--- config.mk ---
export PLATFORM = ihp-sg13g2
export DESIGN_NAME = commu_tx_frame_buf
export DESIGN_NICKNAME = d
export VERILOG_FILES = /design/src/rtl/commu_pkg.sv /design/src/rtl/commu_byte_fifo.sv /design/src/rtl/commu_tx_frame_buf.sv
export SDC_FILE = /design/constraint.sdc
export NUM_CORES = 2
export LEC_CHECK = 0
export BUFFER_PORTS_ARGS = -buffer_cell sg13g2_buf_2
export CELL_PAD_IN_SITES_DETAIL_PLACEMENT = 2
export CELL_PAD_IN_SITES_GLOBAL_PLACEMENT = 2
export CORE_ASPECT_RATIO = 1.75
export CORE_MARGIN = 20
export CORE_UTILIZATION = 49
export CTS_CLUSTER_SIZE = 4
export DETAILED_ROUTE_END_ITERATION = 6
export PLACE_DENSITY_LB_ADDON = 0.1
export SLEW_MARGIN = 20
export SYNTH_ARGS = -nofsm -noshare
export SYNTH_HDL_FRONTEND = slang
export SYNTH_SLANG_ARGS = --single-unit
--- constraint.sdc ---
create_clock -name clk_sys -period 4.59 [get_ports clk_sys]
set_clock_uncertainty 0.05 [all_clocks]
set_input_delay 0.2295 -clock clk_sys [delete_from_list [all_inputs] [get_ports clk_sys]]
set_output_delay 0.2295 -clock clk_sys [all_outputs]
set_load 0.005 [all_outputs]
--- src/rtl/commu_pkg.sv ---
// Shared types and constants for the SPI transmit frame buffer.
package commu_pkg;

  // Packer FSM states
  typedef enum logic [2:0] {
    S_IDLE,
    S_HEAD,
    S_DATA_H,
    S_DATA_L,
    S_SUM,
    S_DROP
  } pack_state_e;

  localparam logic [7:0] HEAD_BYTE_DEF = 8'hA5;
  localparam logic [7:0] IDLE_BYTE_DEF = 8'hFF;

  // Bytes on the wire per frame: header, two bytes per word, checksum
  function automatic int unsigned frm_bytes(input int unsigned frm_words);
    return 2 * frm_words + 2;
  endfunction

endpackage

--- src/rtl/commu_byte_fifo.sv ---
// Byte FIFO with a registered show-ahead head byte; shows IDLE_BYTE while empty.
module commu_byte_fifo
  import commu_pkg::*;
#(
  parameter int unsigned AW        = 8,
  parameter logic [7:0]  IDLE_BYTE = IDLE_BYTE_DEF
) (
  input  logic          clk_sys,
  input  logic          rst_n,
  input  logic          wr_en_i,
  input  logic [7:0]    wr_data_i,
  input  logic          rd_en_i,
  output logic [7:0]    q_o,
  output logic [AW:0]   cnt_o,
  output logic          empty_o
);

  localparam int unsigned Depth = 2 ** AW;

  logic [7:0]  mem_q [Depth];
  logic [AW:0] wr_ptr_q, wr_ptr_d;
  logic [AW:0] rd_ptr_q, rd_ptr_d;
  logic [7:0]  q_q, q_d;
  logic        do_wr, do_rd, full;

  // MSB differs with equal index bits only when the pointers are a full lap apart
  assign empty_o = (wr_ptr_q == rd_ptr_q);
  assign full    = (wr_ptr_q[AW] != rd_ptr_q[AW]) &&
                   (wr_ptr_q[AW-1:0] == rd_ptr_q[AW-1:0]);
  assign cnt_o   = wr_ptr_q - rd_ptr_q;
  assign q_o     = q_q;

  // Pointer advance and next head byte; bypass the write when it becomes the head
  always_comb begin
    do_wr    = wr_en_i & ~full;
    do_rd    = rd_en_i & ~empty_o;
    wr_ptr_d = wr_ptr_q + (AW + 1)'(do_wr);
    rd_ptr_d = rd_ptr_q + (AW + 1)'(do_rd);
    q_d      = IDLE_BYTE;
    if (wr_ptr_d != rd_ptr_d) begin
      if (do_wr && (wr_ptr_q == rd_ptr_d)) begin
        q_d = wr_data_i;
      end else begin
        q_d = mem_q[rd_ptr_d[AW-1:0]];
      end
    end
  end

  // Storage array, no reset needed
  always_ff @(posedge clk_sys) begin
    if (do_wr) begin
      mem_q[wr_ptr_q[AW-1:0]] <= wr_data_i;
    end
  end

  // Pointers and registered head byte
  always_ff @(posedge clk_sys or negedge rst_n) begin
    if (!rst_n) begin
      wr_ptr_q <= '0;
      rd_ptr_q <= '0;
      q_q      <= IDLE_BYTE;
    end else begin
      wr_ptr_q <= wr_ptr_d;
      rd_ptr_q <= rd_ptr_d;
      q_q      <= q_d;
    end
  end

endmodule

--- src/rtl/commu_tx_frame_buf.sv ---
// Packs 16-bit words into checksummed byte frames and buffers them for the SPI slave.
module commu_tx_frame_buf
  import commu_pkg::*;
#(
  parameter int unsigned AW        = 8,
  parameter int unsigned FRM_WORDS = 8,
  parameter logic [7:0]  HEAD_BYTE = HEAD_BYTE_DEF,
  parameter logic [7:0]  IDLE_BYTE = IDLE_BYTE_DEF
) (
  input  logic          clk_sys,
  input  logic          rst_n,
  input  logic          din_vld_i,
  input  logic [15:0]   din_i,
  output logic          din_rdy_o,
  input  logic          req_rd_i,
  output logic [7:0]    req_q_o,
  output logic [AW:0]   fifo_cnt_o,
  output logic [7:0]    drop_cnt_o,
  output logic          underrun_o,
  input  logic          stat_clr_i
);

  localparam int unsigned FrmBytes = frm_bytes(FRM_WORDS);
  // A frame fits when fifo_cnt <= depth - frame size
  localparam logic [AW:0] StartMaxCnt = (AW + 1)'(2 ** AW - FrmBytes);
  localparam logic [6:0]  LastWord    = 7'(FRM_WORDS - 1);

  if (FRM_WORDS < 1 || FRM_WORDS > 64) begin : g_bad_words
    $fatal(1, "FRM_WORDS must be in 1..64");
  end
  if (FrmBytes > 2 ** AW) begin : g_bad_depth
    $fatal(1, "frame does not fit in the FIFO");
  end

  pack_state_e state_q, state_d;
  logic [7:0]  sum_q, sum_d;
  logic [7:0]  lo_q, lo_d;
  logic [6:0]  wcnt_q, wcnt_d;
  logic [7:0]  drop_cnt_q, drop_cnt_d;
  logic        underrun_q, underrun_d;
  logic        wr_en, drop_inc, fifo_empty;
  logic [7:0]  wr_data;

  // Packer next state, FIFO write and producer handshake
  always_comb begin
    state_d   = state_q;
    sum_d     = sum_q;
    lo_d      = lo_q;
    wcnt_d    = wcnt_q;
    wr_en     = 1'b0;
    wr_data   = HEAD_BYTE;
    din_rdy_o = 1'b0;
    drop_inc  = 1'b0;
    unique case (state_q)
      S_IDLE: begin
        wcnt_d = '0;
        if (din_vld_i) begin
          state_d = (fifo_cnt_o <= StartMaxCnt) ? S_HEAD : S_DROP;
        end
      end
      S_HEAD: begin
        wr_en   = 1'b1;
        wr_data = HEAD_BYTE;
        sum_d   = '0;
        wcnt_d  = '0;
        state_d = S_DATA_H;
      end
      S_DATA_H: begin
        din_rdy_o = 1'b1;
        if (din_vld_i) begin
          wr_en   = 1'b1;
          wr_data = din_i[15:8];
          lo_d    = din_i[7:0];
          sum_d   = sum_q + din_i[15:8];
          state_d = S_DATA_L;
        end
      end
      S_DATA_L: begin
        wr_en   = 1'b1;
        wr_data = lo_q;
        sum_d   = sum_q + lo_q;
        wcnt_d  = wcnt_q + 7'd1;
        state_d = (wcnt_q == LastWord) ? S_SUM : S_DATA_H;
      end
      S_SUM: begin
        wr_en   = 1'b1;
        wr_data = sum_q;
        state_d = S_IDLE;
      end
      S_DROP: begin
        din_rdy_o = 1'b1;
        if (din_vld_i) begin
          wcnt_d = wcnt_q + 7'd1;
          if (wcnt_q == LastWord) begin
            drop_inc = 1'b1;
            state_d  = S_IDLE;
          end
        end
      end
      default: state_d = S_IDLE;
    endcase
  end

  // Statistics: clear wins over a same-cycle event
  always_comb begin
    drop_cnt_d = drop_cnt_q;
    underrun_d = underrun_q;
    if (stat_clr_i) begin
      drop_cnt_d = '0;
      underrun_d = 1'b0;
    end else begin
      if (drop_inc && (drop_cnt_q != 8'hFF)) drop_cnt_d = drop_cnt_q + 8'd1;
      if (req_rd_i && fifo_empty)            underrun_d = 1'b1;
    end
  end

  // Packer and statistics registers
  always_ff @(posedge clk_sys or negedge rst_n) begin
    if (!rst_n) begin
      state_q    <= S_IDLE;
      sum_q      <= '0;
      lo_q       <= '0;
      wcnt_q     <= '0;
      drop_cnt_q <= '0;
      underrun_q <= 1'b0;
    end else begin
      state_q    <= state_d;
      sum_q      <= sum_d;
      lo_q       <= lo_d;
      wcnt_q     <= wcnt_d;
      drop_cnt_q <= drop_cnt_d;
      underrun_q <= underrun_d;
    end
  end

  assign drop_cnt_o = drop_cnt_q;
  assign underrun_o = underrun_q;

  commu_byte_fifo #(
    .AW        (AW),
    .IDLE_BYTE (IDLE_BYTE)
  ) u_fifo (
    .clk_sys   (clk_sys),
    .rst_n     (rst_n),
    .wr_en_i   (wr_en),
    .wr_data_i (wr_data),
    .rd_en_i   (req_rd_i),
    .q_o       (req_q_o),
    .cnt_o     (fifo_cnt_o),
    .empty_o   (fifo_empty)
  );

endmodule

**Word level (Yosys, flattened, before mapping)**

Memory sizes are Yosys's and may differ from the RTL's.
Index checks and enable logic that the tools add are counted.

- Add/sub/neg operators: 7
- Order comparisons: 1
- Eq/ne operators: 16
- Muxes and demuxes: 27
- Bitwise logic cells: 4
- Reductions and logical operators: 16

Operator list:

| cell | number |
|---|---|
| $mux W8 | 6 |
| $pmux W8 S3 | 2 |
| $pmux W7 S3 | 1 |
| $add A9 B1 Y9 | 2 |
| $eq A9 B9 Y1 | 2 |
| $mux W3 | 6 |
| $add A8 B8 Y8 | 2 |
| $pmux W3 S5 | 1 |
| $le A9 B8 Y1 const B | 1 |
| $mux W1 | 9 |
| $ne A9 B9 Y1 | 1 |
| $sub A9 B9 Y9 | 1 |
| $add A8 B1 Y8 const B | 1 |
| $eq A8 B8 Y1 | 1 |
| $ne A2 B2 Y1 const B | 4 |
| $ne A8 B8 Y1 const B | 1 |
| $add A7 B1 Y7 const B | 1 |
| $eq A7 B3 Y1 const B | 1 |
| $mux W7 | 1 |
| $eq A3 B2 Y1 const B | 2 |
| $eq A3 B3 Y1 const B | 2 |
| $reduce_and A2 Y1 | 3 |
| $reduce_bool A3 Y1 | 2 |
| $logic_and A1 B1 Y1 | 4 |
| other kinds (10) | 14 |

- Register bits after elaboration: 61
- RAM bits: 2048
- Input bits: 21
- Logic and storage cells: 81
- Memories: 1

Memories:

| memory | depth | width | rd ports | clocked after Yosys merged registers in | wr ports | line | source |
|---|---|---|---|---|---|---|---|
| u_fifo.mem_q | 256 | 8 | 1 | 0 | 1 | commu_byte_fifo.sv:20 | `logic [7:0] mem_q [Depth];` |

**Logic depth before layout (Yosys ltp)**

- Word-level depth: 8
- Gate-level depth with buffers: 20

**Hierarchy**

Synthesis repeated with hierarchy kept, for this count alone.

- Cell total of the unflattened synthesis: 8650
- Area total of the unflattened synthesis: 194133.7 um^2

Modules (own cells, without submodules):

| module | times used | cells each | area each (um^2) |
|---|---|---|---|
| commu_byte_fifo | 1 | 8370 | 190024.6 |
| commu_tx_frame_buf | 1 | 280 | 4109.1 |

**Worst setup path before layout**

Ideal clock, no wire load.

- Path kind: register -> register
- From: register u_fifo.rd_ptr_q[1]
- To: register u_fifo.q_q[4] (netlist: u_fifo.q_o[4])
- Data arrival time: 2.232 ns
- Required time: 4.401 ns
- Setup slack: 2.169 ns
- Stages on the path, launching flop included: 19
- Buffers on the path: 8
- Path through: dfrbpq_1 buf_8 xor2_1 buf_8 nor4_2 buf_4 nand3_1 buf_4 a221oi_1 buf_8 buf_16 buf_16 buf_16 mux2_1 a221oi_1 a21oi_1 a21o_1 or4_1 a221oi_1

- Word-level cells in the longest chain between the ends: 8

RTL lines:

| element | line | source |
|---|---|---|
| start: declaration | commu_byte_fifo.sv:22 | `logic [AW:0] rd_ptr_q, rd_ptr_d;` |
| start signal: assignment | commu_byte_fifo.sv:64 | `rd_ptr_q <= rd_ptr_d;` |
| parallel branches: the longest is 7 deep, another holds $add A9 B1 Y9 | n/a |  |
| $mux W8 * | commu_byte_fifo.sv:40 | `if (wr_ptr_d != rd_ptr_d) begin` |
| end signal: assignment | commu_byte_fifo.sv:65 | `q_q <= q_d;` |
| end: declaration | commu_byte_fifo.sv:23 | `logic [7:0] q_q, q_d;` |

Every way passes the cells marked *.
A chain may end at the register's enable or synchronous reset.

**Final worst setup path**

- From: register u_fifo.rd_ptr_q[4]
- To: register u_fifo.q_q[2] (netlist: u_fifo.q_o[2])

Same word-level chain as after synthesis.

==> results.cfg <==
[grt]
use_metal2 = 0.509
grtUsagemetal3 = 0.251
grt_max_degree = 17
use_metal4 = 0.0570
grt.total_usage = 0.197
antenna_found_initial = 13
grt_pass1_wl_um = 967000
busiest_layer = Metal2
grt_pass1_vias = 93600
overflow = 0

[critical_path]
arrival_ns = 4.81
max_stage_delay_ns = 0.35
worst_ep_required_time_ns = 4.91
cp-start-kind = flip-flop
r2r_cells = 16
cp_max_fo = 8
worstSetupPathType = reg2reg
path_buf_inv = 5
path_cells = xor2_1, nor3_2, nand3_1, a221oi_1, buf_2, buf_2, buf_1, buf_1, buf_1, mux2_1, a22oi_1, a21oi_1, or2_1, a221oi_1, nor4_2, a221oi_1
path_depth = 16
cp_slowest_cell = buf_1
r2r_slack_ns = 0.10
setup.worst_path.end_class = flip-flop
cp_top_family = buffers and inverters

[clock_network]
cts_root_buf = buf_16
numCtsBuffers = 665
clk_latency_ns = 0.51
cts_buffer_depth = 4
clock-sinks = 2109
cts_tree = done
clk_pin_slew_worst_paths_ns = 0.02
htree_levels = 7

[floorplan]
dieArea_mm2 = 0.449
tapCellCount = 0
start_util = 0.493
die_h_um = 872
rows = 219
core-area_mm2 = 0.393
ioPinCount = 48
die_x_um = 515

[final_layout]
finish.utilization = 0.613
area_growth_syn_to_layout_pct = 24.3
nNetsFinal = 12700
layout.cells.non_filler = 12800
drive_above_1_share = 0.0820
fill_cells = 20800
fin_area_mm2 = 0.241

[sta]
setup_viol = 0
period_share = 0.978
hold_viol = 0
fin_ws_ns = 0.100
slew_violations = 0
drv_fanout = 8
max_freq_mhz = 223
rsz0062_at_grt = false
period_minus_slack_ns = 4.49
finalSetupTns_ns = 0
worstMarginPinSlew_ns = 1.33
slew_headroom = 0.469

[run]
drv_cap = 0

[yosys]
synth_warnings = 1
synth-seq-area-share = 0.533
avgSynthCellArea_um2 = 19.9
ys_ff_latch = 2109
synth_cells = 9730
synth_area_mm2 = 0.194
synth_cell_types = 39
ys.flop_type = dfrbpq_1

[drt]
drt_iter0_markers = 9579
drc = 0
ant_nets = 0
wl_um = 710000
via_per_inst = 7.44
drt_pass1_iterations = 5
vias = 95500
wire_per_inst_um = 55.3

[placed_design]
io_buffers = 47
routabilityCongestion = 0.558
place_ws_ns = 0.0273
dpl.hpwl_um = 486000
place_area_mm2 = 0.205
post-place-cells = 12000

[worst_hold_path]
min_path_cells = 3
hold_path_class = in2reg

[pwr]
max-vdd-ir-drop_mv = 9.23
p_leak_uw = 11.3
powerDensity_mw_per_mm2 = 334

[outcome]
status = finished, violations left
failed_checks = fanout limit
-- final timing paths --
path / from / to
min: stat_clr_i / drop_cnt_o[7]
min in group asynchronous: rst_n / u_fifo.rd_ptr_q[2]
max: u_fifo.rd_ptr_q[4] / u_fifo.q_o[2]
min reg2reg: u_fifo.mem_q[69][6] / u_fifo.mem_q[69][6]
max reg2reg: u_fifo.rd_ptr_q[4] / u_fifo.q_o[2]
max in group asynchronous: rst_n / wcnt_q[5]
-- where the power goes --
| part | internal, uW | switching (uW) |
|---|---|---|
| clock network | 24500 | 9200 |
| logic | 6080 | 12300 |
| registers | 27400 | 928 |
-- layout make-up --
type                            instances  area (um2)  area share
Tie cell                             2048       14900      0.0617
Antenna cell                            1        5.44   0.0000226
Multi-Input combinational cell       6322       75400       0.313
Clock buffer                          777       35200       0.146
Inverter                              200        1100     0.00457
Clock inverter                          2        12.7   0.0000528
Sequential cell                      2109      103000       0.429
Timing Repair Buffer                 1379       10800      0.0447
-- flip-flops by register name, summed over array words and instances (netlist names) --
signal / cells
u_fifo.rd_ptr_q: 9
u_fifo.q_o: 8
state_q: 3
wcnt_q: 7
u_fifo.mem_q: 2048
sum_q: 8
underrun_o: 1
drop_cnt_o: 8
lo_q: 8
u_fifo.wr_ptr_q: 9
-- Yosys cell counts (all sizes together) (114+ instances only) --
master	n	area, um2
dfrbpq	2109	103000
buf	1098	13900
a21oi	1062	9630
nand3	153	1390
mux4	256	9750
nand2	578	4210
nand2b	114	1050
nor2	1389	10300
mux2	1270	23000
a22oi	151	1640
o21ai	624	5660
a221oi	184	2670
inv	200	1100
-- cell families after synthesis --
group,count (synthesis),synth area share
buffers and inverters,1298,0.0773
XOR/XNOR,55,0.00412
AND/OR/NAND/NOR,2682,0.112
AO/OA/AOI/OAI,2059,0.104
flip-flops,2109,0.533
other,1,0.0000375
multiplexers,1526,0.169
-- tightest hold or removal path, cell delays in order --
cell	delay [ns]
dlygate4sd3_1	0.35
buf_2	0.09
nor2_1	0.05
-- through the flow --
stage / power (uW) / hold WS, ns
CTS: 79500 / 0.000978
floorplan: 39300 / 0.210
detailed placement: 45600 / 0.226
global placement: 45100 / 0.220
global route: 81800 / 0.000247
finish: 80400 / 0.191
-- per-layer routing --
layer	vias up	wire, um
Metal5	-	2000
Metal4	178	86500
Metal3	5931	254000
Metal2	49300	368000
Metal1	40100	-
-- timing repair --
action	CTS	global route
resized for setup	0	6
hold endpoints to repair	28	0
hold buffers	17	0
setup buffers	0	2
endpoints found under the setup margin	0	5
-- cell usage in the layout (no fill, tap or decap), types with 2 or more instances in the layout --
cell and instances:
or3_1 13, xnor2_1 31, or2_1 34, and2_1 55
a21o_1 38, nand4_1 65, mux2_1 1270, buf_8 5
nor2_1 1338, mux4_1 256, tiehi 2048, xor2_1 24
nor3_2 3, nor4_1 44, dfrbpq_1 2109, a221oi_1 184
nand3_1 153, a22oi_1 151, nor2b_2 2, buf_1 1167
nand2b_2 2, a21oi_1 1061, inv_2 7, or4_1 23
buf_2 160, nor2b_1 64, inv_1 195, nor2_2 51
dlygate4sd3_1 17, nor4_2 12, nand2b_1 112, nor3_1 84
nand2_2 3, o21ai_1 624, nand3b_1 15, and3_1 23
buf_4 30, and4_1 11, buf_16 777, nand2_1 575
No activity file was read; power rests on OpenSTA's default activity.
